This design was run with modified .lib files in place of the original ASAP7 PDK's. Gate delays, capacitances and power were changed (see the excerpt below), so these are not the results of the original ASAP7. The PDK's .lef, .gds and wire RC files are unchanged.

`config.mk`:
```
export PLATFORM = asap7
export DESIGN_NAME = hazard_scoreboard
export DESIGN_NICKNAME = d
export VERILOG_FILES = /design/src/rtl/hazard_scoreboard_pkg.sv /design/src/rtl/hazard_scoreboard_entry.sv /design/src/rtl/hazard_scoreboard.sv
export SDC_FILE = /design/constraint.sdc
export NUM_CORES = 1
export LEC_CHECK = 0
export BC_NLDM_LIB_FILES = /design/modified/asap7sc7p5t_AO_RVT_FF_nldm_211120.lib /design/modified/asap7sc7p5t_INVBUF_RVT_FF_nldm_220122.lib /design/modified/asap7sc7p5t_OA_RVT_FF_nldm_211120.lib /design/modified/asap7sc7p5t_SIMPLE_RVT_FF_nldm_211120.lib /design/modified/asap7sc7p5t_SEQ_RVT_FF_nldm_220123.lib
export BUFFER_PORTS_ARGS = -buffer_cell BUFx4_ASAP7_75t_R
export CAP_MARGIN = 20
export CORE_MARGIN = 3
export CORE_UTILIZATION = 41
export CORNER = BC
export DETAILED_ROUTE_END_ITERATION = 12
export SYNTH_ARGS = -nofsm -noshare
export SYNTH_HDL_FRONTEND = slang
export SYNTH_HIERARCHICAL = 1
export SYNTH_MINIMUM_KEEP_SIZE = 0
export SYNTH_SLANG_ARGS = --single-unit
```
`constraint.sdc`:
```
# times in ps, capacitances in fF
create_clock -name clk -period 810 [get_ports clk]
set_input_delay 40.5 -clock clk [delete_from_list [all_inputs] [get_ports clk]]
set_output_delay 40.5 -clock clk [all_outputs]
set_load 2 [all_outputs]
```
`src/rtl/hazard_scoreboard_pkg.sv`:
```
// Shared constants for the ID-stage hazard scoreboard and its forwarding-side consumer.
package hazard_scoreboard_pkg;

  localparam int REG_ADDR_W = 5;
  localparam logic [REG_ADDR_W-1:0] NO_FWD_REG = 5'd31;

  localparam int DEF_ALU_LAT  = 1;
  localparam int DEF_LOAD_LAT = 2;
  localparam int DEF_CNT_W    = 2;

  // Operand source select used by the ID-stage forwarding mux.
  typedef enum logic [1:0] {
    FWD_REGFILE = 2'b00,
    FWD_MEM     = 2'b01,
    FWD_EX      = 2'b10
  } fwd_sel_e;

endpackage

```
`src/rtl/hazard_scoreboard_entry.sv`:
```
// One tracked register: countdown until its pending write can be forwarded to ID.
module hazard_scoreboard_entry
  import hazard_scoreboard_pkg::*;
#(
  parameter int CNT_W    = DEF_CNT_W,
  parameter int ALU_LAT  = DEF_ALU_LAT,
  parameter int LOAD_LAT = DEF_LOAD_LAT
) (
  input  logic clk,
  input  logic rst_n,
  input  logic i_issue,
  input  logic i_is_load,
  output logic o_busy
);

  localparam logic [CNT_W-1:0] ALU_CNT  = CNT_W'(ALU_LAT);
  localparam logic [CNT_W-1:0] LOAD_CNT = CNT_W'(LOAD_LAT);

  logic [CNT_W-1:0] r_cnt;

  // A fresh issue reloads the counter even if an older write is still counting.
  always_ff @(posedge clk or negedge rst_n) begin
    if (!rst_n) begin
      r_cnt <= '0;
    end else if (i_issue) begin
      r_cnt <= i_is_load ? LOAD_CNT : ALU_CNT;
    end else if (r_cnt != '0) begin
      r_cnt <= r_cnt - 1'b1;
    end
  end

  assign o_busy = (r_cnt != '0);

endmodule

```
`src/rtl/hazard_scoreboard.sv`:
```
// ID-stage hazard scoreboard: stalls ID while a source's producer cannot forward yet.
// Optional stall-cycle counter enabled by defining HAZARD_STALL_COUNT_EN.
module hazard_scoreboard
  import hazard_scoreboard_pkg::*;
#(
  parameter int ALU_LAT  = DEF_ALU_LAT,
  parameter int LOAD_LAT = DEF_LOAD_LAT,
  parameter int CNT_W    = DEF_CNT_W
) (
  input  logic                  clk,
  input  logic                  rst_n,
  input  logic                  ID_valid,
  input  logic [REG_ADDR_W-1:0] ID_rs,
  input  logic [REG_ADDR_W-1:0] ID_rt,
  input  logic                  ID_uses_rs,
  input  logic                  ID_uses_rt,
  input  logic                  ID_RegWrite,
  input  logic [REG_ADDR_W-1:0] ID_rd,
  input  logic                  ID_MemRead,
  input  logic                  ID_flush,
  output logic                  stall,
  output logic                  rs_busy,
  output logic                  rt_busy,
  output logic [31:0]           busy_mask
`ifdef HAZARD_STALL_COUNT_EN
  ,
  input  logic                  stall_cnt_clr,
  output logic [15:0]           stall_cycles
`endif
);

  logic        w_issue;
  logic [30:0] w_issue_vec;
  logic [30:0] w_busy;

  // Hazard check uses pre-issue counts only, so an instruction never stalls on itself.
  assign rs_busy = ID_uses_rs && (ID_rs != NO_FWD_REG) && busy_mask[ID_rs];
  assign rt_busy = ID_uses_rt && (ID_rt != NO_FWD_REG) && busy_mask[ID_rt];
  assign stall   = ID_valid && !ID_flush && (rs_busy || rt_busy);

  assign w_issue = ID_valid && !ID_flush && !stall && ID_RegWrite && (ID_rd != NO_FWD_REG);

  generate
    for (genvar gi = 0; gi < 31; gi++) begin : g_entry
      assign w_issue_vec[gi] = w_issue && (ID_rd == REG_ADDR_W'(gi));

      hazard_scoreboard_entry #(
        .CNT_W    (CNT_W),
        .ALU_LAT  (ALU_LAT),
        .LOAD_LAT (LOAD_LAT)
      ) u_entry (
        .clk       (clk),
        .rst_n     (rst_n),
        .i_issue   (w_issue_vec[gi]),
        .i_is_load (ID_MemRead),
        .o_busy    (w_busy[gi])
      );
    end
  endgenerate

  assign busy_mask = {1'b0, w_busy};

`ifdef HAZARD_STALL_COUNT_EN
  logic [15:0] r_stall_cycles;

  always_ff @(posedge clk or negedge rst_n) begin
    if (!rst_n) begin
      r_stall_cycles <= '0;
    end else if (stall_cnt_clr) begin
      r_stall_cycles <= '0;
    end else if (stall && (r_stall_cycles != 16'hFFFF)) begin
      r_stall_cycles <= r_stall_cycles + 16'd1;
    end
  end

  assign stall_cycles = r_stall_cycles;
`endif

endmodule
```
`asap7_excerpts/config.mk`:
```
# Excerpt of asap7/config.mk
# The design's config.mk overrides what is set with ?=.
export DONT_USE_CELLS          = *x1p*_ASAP7* *xp*_ASAP7*
export DONT_USE_CELLS          += SDF* ICG*
export MIN_ROUTING_LAYER       ?= M2
export MIN_CLK_ROUTING_LAYER   ?= M4
export MAX_ROUTING_LAYER       ?= M7
```
`asap7_excerpts/tech.lef`:
```
# Excerpt of asap7/lef/asap7_tech_1x_201209.lef
LAYER M2
  TYPE ROUTING ;
  DIRECTION HORIZONTAL ;
  WIDTH 0.018 ;
  PITCH 0.045 0.036 ;
END M2
LAYER M3
  TYPE ROUTING ;
  DIRECTION VERTICAL ;
  PITCH 0.036 ;
  WIDTH 0.018 ;
END M3
LAYER M4
  TYPE ROUTING ;
  DIRECTION HORIZONTAL ;
  PITCH 0.048 ;
  WIDTH 0.024 ;
END M4
LAYER M5
  TYPE ROUTING ;
  DIRECTION VERTICAL ;
  PITCH 0.048 ;
  WIDTH 0.024 ;
END M5
LAYER M6
  TYPE ROUTING ;
  DIRECTION HORIZONTAL ;
  PITCH 0.064 ;
  WIDTH 0.032 ;
END M6
LAYER M7
  TYPE ROUTING ;
  DIRECTION VERTICAL ;
  PITCH 0.064 ;
  WIDTH 0.032 ;
  TYPE ROUTING ;
  DIRECTION VERTICAL ;
END M7
# Excerpt of asap7/lef/asap7sc7p5t_28_R_1x_220121a.lef
SITE asap7sc7p5t
  CLASS CORE ;
  SIZE 0.054 BY 0.270 ;
END asap7sc7p5t
```
`asap7_excerpts/setRC.tcl`:
```
# Excerpt of asap7/setRC.tcl
# Resistance in kohm and capacitance in fF, per um of wire. Final timing uses extracted values instead.
set_layer_rc -layer M2 -resistance 4.62311E-02 -capacitance 1.84542E-01
set_layer_rc -layer M3 -resistance 3.63251E-02 -capacitance 1.53955E-01
set_layer_rc -layer M4 -resistance 2.03083E-02 -capacitance 1.89434E-01
set_layer_rc -layer M5 -resistance 1.93005E-02 -capacitance 1.71593E-01
set_layer_rc -layer M6 -resistance 1.18619E-02 -capacitance 1.76146E-01
set_layer_rc -layer M7 -resistance 1.25311E-02 -capacitance 1.47030E-01
set_wire_rc -signal -resistance 3.23151E-02 -capacitance 1.73323E-01
set_wire_rc -clock -resistance 5.13971E-02 -capacitance 1.44549E-01
```
`asap7_excerpts/modified/cells.lib`:
```
/* modified .lib: these are not the original PDK's values */
/* Excerpt of the modified library that the flow read. Cells: for some kinds of gate, the type with
   the most total area after synthesis. It also covers part of the worst setup path after synthesis.
   Some of that path's arcs have their delay table, with only the index points near the path's slews
   and loads. Where several tables fit an arc's edges, the slowest sets its delay; tables that set
   no delay on this path are left out. Further tables are examples, with their first few index
   points only. All files have the units and conditions of the first. Everything else is left out.
   */
/* /design/modified/asap7sc7p5t_AO_RVT_FF_nldm_211120.lib (modified) */
library (asap7sc7p5t_AO_RVT_FF_nldm_211120) {
  delay_model : table_lookup;
  capacitive_load_unit (1,ff);
  leakage_power_unit : "1pW";
  time_unit : "1ps";
  voltage_unit : "1V";
  nom_voltage : 0.77;
  lu_table_template (delay_template_7x7_x1) {
    variable_1 : input_net_transition;
    variable_2 : total_output_net_capacitance;
  }
  cell (AO21x1_ASAP7_75t_R) {
    area : 0.08748;
    leakage_power () {
      value : 84.4756;
    }
    pin (Y) {
      direction : output;
      function : "(A1 * A2) + (B)";
    }
    pin (A1) {
      direction : input;
      capacitance : 0.595208;
      rise_capacitance : 0.595208;
      fall_capacitance : 0.587133;
    }
    pin (A2) {
      direction : input;
      capacitance : 0.608806;
      rise_capacitance : 0.608806;
      fall_capacitance : 0.608641;
    }
    pin (B) {
      direction : input;
      capacitance : 0.609084;
      rise_capacitance : 0.601745;
      fall_capacitance : 0.609084;
    }
  }
  cell (AOI22x1_ASAP7_75t_R) {
    area : 0.1458;
    pin (Y) {
      direction : output;
      function : "(!A1 * !B1) + (!A1 * !B2) + (!A2 * !B1) + (!A2 * !B2)";
      timing () {
        related_pin : "B1";
        timing_sense : negative_unate;
        timing_type : combinational;
        when : "(!A1 * A2 * B2)";
        cell_rise (delay_template_7x7_x1) {
          index_1 ("10, 20");
          index_2 ("2.88, 5.76");
          values ( \
            "15.3487, 22.3101", \
            "17.6383, 24.623" \
          );
        }
      }
    }
    pin (A1) {
      direction : input;
      capacitance : 1.15095;
      rise_capacitance : 1.15095;
      fall_capacitance : 1.13464;
    }
    pin (A2) {
      direction : input;
      capacitance : 1.28156;
      rise_capacitance : 1.28156;
      fall_capacitance : 1.28115;
    }
    pin (B1) {
      direction : input;
      capacitance : 1.05906;
      rise_capacitance : 1.05836;
      fall_capacitance : 1.05906;
    }
    pin (B2) {
      direction : input;
      capacitance : 1.19862;
      rise_capacitance : 1.18459;
      fall_capacitance : 1.19862;
    }
  }
}
/* /design/modified/asap7sc7p5t_INVBUF_RVT_FF_nldm_220122.lib (modified) */
library (asap7sc7p5t_INVBUF_RVT_FF_nldm_211120) {
  lu_table_template (delay_template_7x7_x1) {
    variable_1 : input_net_transition;
    variable_2 : total_output_net_capacitance;
  }
  cell (BUFx6f_ASAP7_75t_R) {
    area : 0.1458;
    leakage_power () {
      value : 362.693;
    }
    pin (Y) {
      direction : output;
      function : "A";
      timing () {
        related_pin : "A";
        timing_sense : positive_unate;
        timing_type : combinational;
        cell_rise (delay_template_7x7_x1) {
          index_1 ("20, 40, 80");
          index_2 ("5.76, 11.52");
          values ( \
            "22.2701, 26.1014", \
            "26.8828, 30.81", \
            "32.92, 36.9784" \
          );
        }
      }
    }
    pin (A) {
      direction : input;
      capacitance : 1.06653;
      rise_capacitance : 1.06653;
      fall_capacitance : 1.0637;
    }
  }
  cell (INVx1_ASAP7_75t_R) {
    area : 0.04374;
    leakage_power () {
      value : 23.8098;
    }
    pin (Y) {
      direction : output;
      function : "!A";
      timing () {
        related_pin : "A";
        timing_sense : negative_unate;
        timing_type : combinational;
        cell_fall (delay_template_7x7_x1) {
          index_1 ("10, 20, 40");
          index_2 ("1.44, 2.88");
          values ( \
            "9.92089, 14.2121", \
            "12.7003, 17.9486", \
            "16.2709, 23.3679" \
          );
        }
      }
    }
    pin (A) {
      direction : input;
      capacitance : 0.50595;
      rise_capacitance : 0.505922;
      fall_capacitance : 0.50595;
    }
  }
}
/* /design/modified/asap7sc7p5t_OA_RVT_FF_nldm_211120.lib (modified) */
library (asap7sc7p5t_OA_RVT_FF_nldm_211120) {
  lu_table_template (delay_template_7x7_x1) {
    variable_1 : input_net_transition;
    variable_2 : total_output_net_capacitance;
  }
  power_lut_template (power_template_7x7_x1) {
    variable_1 : input_transition_time;
    variable_2 : total_output_net_capacitance;
  }
  cell (OAI21x1_ASAP7_75t_R) {
    area : 0.11664;
    leakage_power () {
      value : 74.1754;
    }
    pin (Y) {
      direction : output;
      function : "(!A1 * !A2) + (!B)";
      timing () {
        related_pin : "B";
        timing_sense : negative_unate;
        timing_type : combinational;
        when : "(!A1 * A2)";
        cell_rise (delay_template_7x7_x1) {
          index_1 ("10, 20, 40");
          index_2 ("0.72, 1.44");
          values ( \
            "8.48243, 10.4039", \
            "11.0385, 13.6521", \
            "14.5083, 18.0623" \
          );
        }
      }
      internal_power () {
        related_pin : "B";
        when : "(!A1 * A2)";
        rise_power (power_template_7x7_x1) {
          index_1 ("5, 10");
          index_2 ("0.72, 1.44, 2.88");
          values ( \
            "0.228649, 0.23307, 0.239219", \
            "0.223352, 0.22602, 0.231657" \
          );
        }
      }
    }
    pin (A1) {
      direction : input;
      capacitance : 1.05333;
      rise_capacitance : 1.05333;
      fall_capacitance : 1.04118;
    }
    pin (A2) {
      direction : input;
      capacitance : 0.917082;
      rise_capacitance : 0.915968;
      fall_capacitance : 0.917082;
    }
    pin (B) {
      direction : input;
      capacitance : 1.17206;
      rise_capacitance : 1.17153;
      fall_capacitance : 1.17206;
    }
  }
}
/* /design/modified/asap7sc7p5t_SIMPLE_RVT_FF_nldm_211120.lib (modified) */
library (asap7sc7p5t_SIMPLE_RVT_FF_nldm_250407) {
  lu_table_template (delay_template_7x7) {
    variable_1 : input_net_transition;
    variable_2 : total_output_net_capacitance;
  }
  power_lut_template (power_template_7x7) {
    variable_1 : input_transition_time;
    variable_2 : total_output_net_capacitance;
  }
  cell (AND4x2_ASAP7_75t_R) {
    area : 0.11664;
    cell_leakage_power : 60.2449;
    leakage_power () {
      value : 60.2449;
    }
    pin (Y) {
      direction : output;
      function : "(A * B * C * D)";
      timing () {
        related_pin : "A";
        timing_sense : positive_unate;
        timing_type : combinational;
        cell_rise (delay_template_7x7) {
          index_1 ("5, 10, 20");
          index_2 ("1.44, 2.88");
          values ( \
            "37.9091, 43.1181", \
            "39.7793, 44.9824", \
            "43.9719, 49.165" \
          );
        }
      }
    }
    pin (A) {
      direction : input;
      capacitance : 0.584595;
      rise_capacitance : 0.583634;
      fall_capacitance : 0.584595;
    }
    pin (B) {
      direction : input;
      capacitance : 0.546141;
      rise_capacitance : 0.546141;
      fall_capacitance : 0.536417;
    }
    pin (C) {
      direction : input;
      capacitance : 0.544117;
      rise_capacitance : 0.544117;
      fall_capacitance : 0.534077;
    }
    pin (D) {
      direction : input;
      capacitance : 0.559897;
      rise_capacitance : 0.559897;
      fall_capacitance : 0.549015;
    }
  }
  cell (NAND2x1_ASAP7_75t_R) {
    area : 0.08748;
    cell_leakage_power : 70.1019;
    leakage_power () {
      value : 70.1019;
    }
    pin (Y) {
      direction : output;
      function : "(!A) + (!B)";
      timing () {
        related_pin : "A";
        timing_sense : negative_unate;
        timing_type : combinational;
        cell_fall (delay_template_7x7) {
          index_1 ("20, 40");
          index_2 ("1.44, 2.88, 5.76");
          values ( \
            "13.9463, 18.9023, 27.7596", \
            "16.6313, 22.6042, 32.7149" \
          );
        }
      }
      internal_power () {
        related_pin : "B";
        rise_power (power_template_7x7) {
          index_1 ("5, 10");
          index_2 ("0.72, 1.44, 2.88");
          values ( \
            "0.202014, 0.220866, 0.238116", \
            "0.184248, 0.200605, 0.21963" \
          );
        }
      }
    }
    pin (A) {
      direction : input;
      capacitance : 0.809235;
      rise_capacitance : 0.809235;
      fall_capacitance : 0.783983;
    }
    pin (B) {
      direction : input;
      capacitance : 0.810412;
      rise_capacitance : 0.809205;
      fall_capacitance : 0.810412;
    }
  }
  cell (NOR2x1_ASAP7_75t_R) {
    area : 0.08748;
    cell_leakage_power : 47.2491;
    leakage_power () {
      value : 47.2491;
    }
    pin (Y) {
      direction : output;
      function : "(!A * !B)";
      timing () {
        related_pin : "A";
        timing_sense : negative_unate;
        timing_type : combinational;
        cell_rise (delay_template_7x7) {
          index_1 ("5, 10");
          index_2 ("0.72, 1.44, 2.88");
          values ( \
            "8.10003, 10.3552, 14.766", \
            "9.55497, 11.8821, 16.315" \
          );
        }
      }
    }
    pin (A) {
      direction : input;
      capacitance : 1.08944;
      rise_capacitance : 1.05275;
      fall_capacitance : 1.08944;
    }
    pin (B) {
      direction : input;
      capacitance : 1.10419;
      rise_capacitance : 1.10419;
      fall_capacitance : 1.10223;
    }
  }
  cell (OR3x1_ASAP7_75t_R) {
    area : 0.08748;
    cell_leakage_power : 101.929;
    leakage_power () {
      value : 101.929;
    }
    pin (Y) {
      direction : output;
      function : "(A) + (B) + (C)";
    }
    pin (A) {
      direction : input;
      capacitance : 0.555641;
      rise_capacitance : 0.555641;
      fall_capacitance : 0.554597;
    }
    pin (B) {
      direction : input;
      capacitance : 0.521209;
      rise_capacitance : 0.511241;
      fall_capacitance : 0.521209;
    }
    pin (C) {
      direction : input;
      capacitance : 0.549328;
      rise_capacitance : 0.538189;
      fall_capacitance : 0.549328;
    }
  }
  cell (OR3x2_ASAP7_75t_R) {
    area : 0.10206;
    pin (Y) {
      direction : output;
      function : "(A) + (B) + (C)";
      timing () {
        related_pin : "C";
        timing_sense : positive_unate;
        timing_type : combinational;
        cell_fall (delay_template_7x7) {
          index_1 ("5, 10, 20");
          index_2 ("1.44, 2.88");
          values ( \
            "39.5737, 44.3102", \
            "41.0244, 45.7524", \
            "43.7773, 48.4989" \
          );
        }
      }
    }
    pin (A) {
      direction : input;
      capacitance : 0.556385;
      rise_capacitance : 0.556385;
      fall_capacitance : 0.555506;
    }
    pin (B) {
      direction : input;
      capacitance : 0.521164;
      rise_capacitance : 0.511098;
      fall_capacitance : 0.521164;
    }
    pin (C) {
      direction : input;
      capacitance : 0.546897;
      rise_capacitance : 0.535813;
      fall_capacitance : 0.546897;
    }
  }
  cell (TIEHIx1_ASAP7_75t_R) {
    area : 0.04374;
    cell_leakage_power : 0.726471;
    leakage_power () {
      value : 0.726471;
    }
    pin (H) {
      direction : output;
      function : "1";
    }
  }
}
/* /design/modified/asap7sc7p5t_SEQ_RVT_FF_nldm_220123.lib (modified) */
library (asap7sc7p5t_SEQ_RVT_FF_nldm_220123) {
  lu_table_template (delay_template_7x7) {
    variable_1 : input_net_transition;
    variable_2 : total_output_net_capacitance;
  }
  power_lut_template (passive_power_template_7x1) {
    variable_1 : input_transition_time;
  }
  cell (DFFASRHQNx1_ASAP7_75t_R) {
    area : 0.37908;
    leakage_power () {
      value : 213.552;
    }
    pin (QN) {
      direction : output;
      function : "IQN";
      timing () {
        related_pin : "CLK";
        timing_sense : non_unate;
        timing_type : rising_edge;
        cell_rise (delay_template_7x7) {
          index_1 ("5, 10, 20");
          index_2 ("1.44, 2.88, 5.76");
          values ( \
            "37.6425, 43.064, 52.0646", \
            "39.0609, 44.4851, 53.4837", \
            "41.5796, 47.0032, 56.0047" \
          );
        }
      }
    }
    pin (CLK) {
      direction : input;
      capacitance : 0.52831;
      rise_capacitance : 0.52831;
      fall_capacitance : 0.528106;
      internal_power () {
        when : "(!D * !RESETN * !SETN * !QN)";
        rise_power (passive_power_template_7x1) {
          index_1 ("5, 10, 20");
          values ( \
            "0.163905, 0.161533, 0.159236" \
          );
        }
      }
    }
    pin (D) {
      direction : input;
      capacitance : 0.6546;
      rise_capacitance : 0.6546;
      fall_capacitance : 0.651537;
    }
    pin (RESETN) {
      direction : input;
      capacitance : 0.843054;
      rise_capacitance : 0.843054;
      fall_capacitance : 0.840318;
    }
    pin (SETN) {
      direction : input;
      capacitance : 1.22268;
      rise_capacitance : 1.22022;
      fall_capacitance : 1.22268;
    }
    ff (IQN,IQNN) {
      clear : "!SETN";
      clocked_on : "CLK";
      next_state : "!D";
      preset : "!RESETN";
    }
  }
}
```
Results with the modified .lib:
The excerpt's cells in the synthesized netlist
Cells by type
  DFFASRHQNx1: number 62, area of all instances 23.503 sq um
  OAI21x1: number 66, area of all instances 7.698 sq um
  NAND2x1: number 55, area of all instances 4.811 sq um
  OR3x1: number 32, area of all instances 2.799 sq um
  AND4x2: number 22, area of all instances 2.566 sq um
  INVx1: number 57, area of all instances 2.493 sq um
  TIEHIx1: number 31, area of all instances 1.356 sq um
  NOR2x1: number 13, area of all instances 1.137 sq um
  BUFx6f: number 6, area of all instances 0.875 sq um
  AO21x1: number 9, area of all instances 0.787 sq um
  AOI22x1: number 1, area of all instances 0.146 sq um
  OR3x2: number 1, area of all instances 0.102 sq um
  other types (19): number 145, area of all instances 13.778 sq um
  all cells: number 500, area of all instances 62.052 sq um

Cell delays on the worst setup path before layout
OpenSTA, ideal clock, no wires.
Start of the path
  path type: register to register
  launch clock arrival: 0.0 ps
Arcs
  DFFASRHQNx1: timing arc CLK -> QN, edge in and out rise -> rise, input transition 0.0 ps, load capacitance 2.84 fF, arc delay 41.5 ps
  NAND2x1: timing arc A -> Y, edge in and out rise -> fall, input transition 25.3 ps, load capacitance 3.30 fF, arc delay 21.2 ps
  AND2x2: timing arc A -> Y, edge in and out fall -> fall, input transition 29.8 ps, load capacitance 0.61 fF, arc delay 33.5 ps
  AO21x1: timing arc B -> Y, edge in and out fall -> fall, input transition 9.5 ps, load capacitance 0.55 fF, arc delay 14.7 ps
  OR3x1: timing arc C -> Y, edge in and out fall -> fall, input transition 6.6 ps, load capacitance 0.55 fF, arc delay 31.5 ps
  AND4x1: timing arc D -> Y, edge in and out fall -> fall, input transition 12.6 ps, load capacitance 0.55 fF, arc delay 22.2 ps
  OR3x2: timing arc C -> Y, edge in and out fall -> fall, input transition 9.0 ps, load capacitance 2.04 fF, arc delay 42.7 ps
  AOI22x1: timing arc B1 -> Y, edge in and out fall -> rise, input transition 19.0 ps, load capacitance 3.66 fF, arc delay 19.3 ps
  BUFx6f: timing arc A -> Y, edge in and out rise -> rise, input transition 28.2 ps, load capacitance 5.84 fF, arc delay 24.2 ps
  AND4x2: timing arc A -> Y, edge in and out rise -> rise, input transition 12.9 ps, load capacitance 1.04 fF, arc delay 39.5 ps
  INVx1: timing arc A -> Y, edge in and out rise -> fall, input transition 17.5 ps, load capacitance 2.64 fF, arc delay 16.2 ps
  OAI21x1: timing arc B -> Y, edge in and out fall -> rise, input transition 20.8 ps, load capacitance 0.54 fF, arc delay 10.5 ps
  OA21x2: timing arc B -> Y, edge in and out rise -> rise, input transition 20.1 ps, load capacitance 0.65 fF, arc delay 25.8 ps
At the end point
  data arrival time: 342.9 ps
  required time: 796.1 ps
  path slack: 453.2 ps

Results with the modified .lib:
==> results.md <==
- Status: finished clean
- Slowest cell on crit path: AND4x2
- Switching Share: 54.4%
- GRT Util Overall: ~5.4%
- Tcrit/Tclk final: about 53%
- Vias: ~4700
- Antenna viol nets, final: 0
- Share of cells above drive strength 1: between 30% and 40%
- Sum of buffers and inverters on the critical path: 1
- Largest net degree at the start of global routing: 63
- Internal power: about 0.000056 W
- Startpoint Class: register
- P per Cell Area: roughly 1700 nW/um^2
- Max Clock Skew: 3.59 ps
- Max-cap violations: 0
- Die X: about 18 um
- Overall Power: roughly 0.00012 W
- Crit-path max FO: 31
- Num CTS Buffers: 9
- Clk slew on worst S/H paths: approximately 21 ps
- WP depth: 11
- Initial Util: between 40% and 50%
- Leakage power: roughly 37 nW
- Worst path top cell family by delay: simple AND/OR/NAND/NOR gates
- Data required, critical path: around 860 ps
- Hold Fails Final Rpt: 0
- Slew headroom: between 20 and 30%
- Residual DRC: 0
- Synthesized area per cell: roughly 0.12 sq um
- Comb power frac: between 20% and 30%
- Wire per inst: between 2 and 2.5 um
- RD Place Congestion: 0.553
- DRT Pass-1 Iters: 6
- Max Slew Vio Count: 0
- Minimum clock period: about 430 ps
- Hpwl dp: between 1 and 1.5 mm
- Synth unique cells: 31
- Total negative slack: 0 ps
- Max Root-Sink Buffers: 2
- Sink Count: slightly above 60
- DR vias/cell: 6.94
- Worst setup EP type: register
- Flip-flop and latch count after synthesis: 62
- Hold buffers post-CTS: 0
- # fillers: approximately 800
- DIE AREA: ~330 sq um
- Mapped Area: between 60 and 70 sq um
- Yosys warnings: 63
- Critical-path cell list: NAND2x1 -> AND2x2 -> AO21x1 -> OR3x1 -> AND4x1 -> OR3x2 -> AOI22x1 -> AND4x2 -> INVx1 -> OAI21x1 -> OA21x2
- Diodes inserted: 0
- Worst stage delay on the critical path: 75 ps
- Seq pwr share: 25.2%
- Worst Hold Class: in2async
- RSZ-0062 raised after global routing: false
- Largest register FFs: 62
- Kind of critical path: reg2reg
- Io pins: between 50 and 60
- Initial DRC count: 130
- Chip height: around 18 um
- Clock root cell: BUFx4
- Area delta synth->final: 14.9%
- Total grt overflow: 0
- # setup viols final: 0
- Critical Path AT: around 480 ps
- PortBufs: 56
- Num rows: 44
- First-pass GRT wire length: roughly 2.3 mm
- Hold WS: 0.307 ps
- H-tree depth: 3
- Regs by FF count: g_entry.u_entry/r_cnt: 62 flops
- Post-CTS Setup Inserts: 0
- Nets@finish: 605
- Post-Route WL: 1.50 mm
- Post-Synthesis Cells: 500
- FF-to-FF path depth: 11
- Worst vdd ir: 0.510 mV
- Vias in the first global route: 4273
- Resize count post-CTS: 0
- Latest clock arrival within the worst-skew pair: about 62 ps
- Sequential area share after synthesis: approximately 38%
- Highest Clock Rate: 2.34 GHz
- Worst slew pin tran: between 200 and 250 ps
- P_sw: approximately 0.000067 W
- Core area: about 150 sq um
- Reg with most FFs: g_entry.u_entry/r_cnt
- CTS tree: done
- Clk pwr share: approximately half
==> synthesized netlist by cell type (all sizes together) <==
cell,number,share of area [%]
OA211,20,3.8
TIEHI,31,2.2
OA21,39,6.4
AND4,28,5.1
OAI21,66,12
AO21,9,1.3
DFFASRHQN,62,38
OR4,3,0.49
OR2,1,0.14
AOI211,1,0.28
AO221,5,1.2
NAND2,56,8.0
INV,90,7.1
OA31,1,0.35
AOI21,1,0.19
AND5,2,0.38
NOR2,13,1.8
AND2,10,1.5
AND3,11,1.6
OR3,33,4.7
AOI22,1,0.23
BUF,16,3.0
TIELO,1,0.070
==> path summary, 6_finish.rpt <==
| kind | from | to | slack (ps) |
|---|---|---|---|
| min | rst_n | g_entry[11].u_entry/r_cnt[0] | 0.3 |
| min reg2reg | g_entry[10].u_entry/r_cnt[0] | g_entry[10].u_entry/r_cnt[1] | 58 |
| max | g_entry[9].u_entry/r_cnt[0] | g_entry[2].u_entry/r_cnt[1] | 383 |
| max reg2reg | g_entry[9].u_entry/r_cnt[0] | g_entry[2].u_entry/r_cnt[1] | 383 |
| min in group clk | ID_MemRead | g_entry[2].u_entry/r_cnt[0] | 32 |
| max in group asynchronous | rst_n | g_entry[26].u_entry/r_cnt[0] | 741 |
==> through the flow <==
step / utilization (%) / instances / area (sq um) / worst slack [ps]
global placement: 48.0 / 659 / 69.8 / 367
global route: 49.0 / 675 / 71.3 / 370
finish: 49.0 / 675 / 71.3 / 383
floorplan: - / 531 / 63.4 / 453
CTS: 49.0 / 675 / 71.3 / 385
detailed placement: 48.0 / 659 / 69.8 / 362
==> placed cells by master, fill, tap and decap left out <==
cell type,instances
AND2x2,9
AND2x4,1
AND3x1,11
AND4x1,6
AND4x2,22
AND5x1,2
AO21x1,9
AO221x1,5
AOI211x1,1
AOI21x1,1
AOI22x1,1
BUFx4,65
BUFx6f,1
DFFASRHQNx1,62
INVx1,59
INVx2,33
INVx3,3
INVx6,1
NAND2x1,55
NAND2x2,1
NOR2x1,13
OA211x2,20
OA21x2,39
OA31x2,1
OAI21x1,66
OR2x2,1
OR3x1,32
OR3x2,1
OR4x1,3
TIEHIx1,62
TIELOx1,1
==> area by class of cell <==
cell class	count	area [sq um]	area share [%]
Tap cell	88	2.57	3.60
Clock inverter	6	0.423	0.593
Timing Repair Buffer	56	5.72	8.01
Multi-Input combinational cell	300	30.9	43.3
Tie cell	63	2.76	3.86
Inverter	90	4.42	6.19
Sequential cell	62	23.5	33.0
Clock buffer	10	1.06	1.49
==> per-layer routing <==
| metal | global-route usage, % | wire [um] | up-vias |
|---|---|---|---|
| M3 | 9.94 | 687 | 256 |
| M7 | 0 | 0 | - |
| M4 | 2.19 | 140 | 50 |
| M1 | - | - | 1754 |
| M2 | 12.1 | 599 | 2625 |
| M5 | 2.20 | 75 | 0 |
| M6 | 0 | 0 | 0 |
==> worst register-to-register path, stage by stage (launching register included) <==
cell and delay [ps]:
DFFASRHQNx1 48, NAND2x1 19, AND2x2 33, AO21x1 15, OR3x1 32, AND4x1 23, OR3x2 43, AOI22x1 66
AND4x2 82, INVx1 18, OAI21x1 12, OA21x2 26
==> power groups by stage <==
stage / sequential [W] / combinational [W] / clock (W)
2_1_floorplan: 0.0000319 / 0.0000192 / 0
3_3_place_gp: 0.0000320 / 0.0000282 / 0
3_5_place_dp: 0.0000320 / 0.0000284 / 0
4_1_cts: 0.0000309 / 0.0000284 / 0.0000646
5_1_grt: 0.0000309 / 0.0000303 / 0.0000690
6_report: 0.0000309 / 0.0000285 / 0.0000634
==> kinds of logic (layout without fill, tap and decap cells) <==
family          Yosys count  after routing  synth area share [%]
simple gates            157            157                  23.7
other cells              32             63                  2.26
flops                    62             62                  37.9
compound gates          143            143                  26.1
buf+inv                 106            162                  10.1
(Power assumes the default switching activity.)
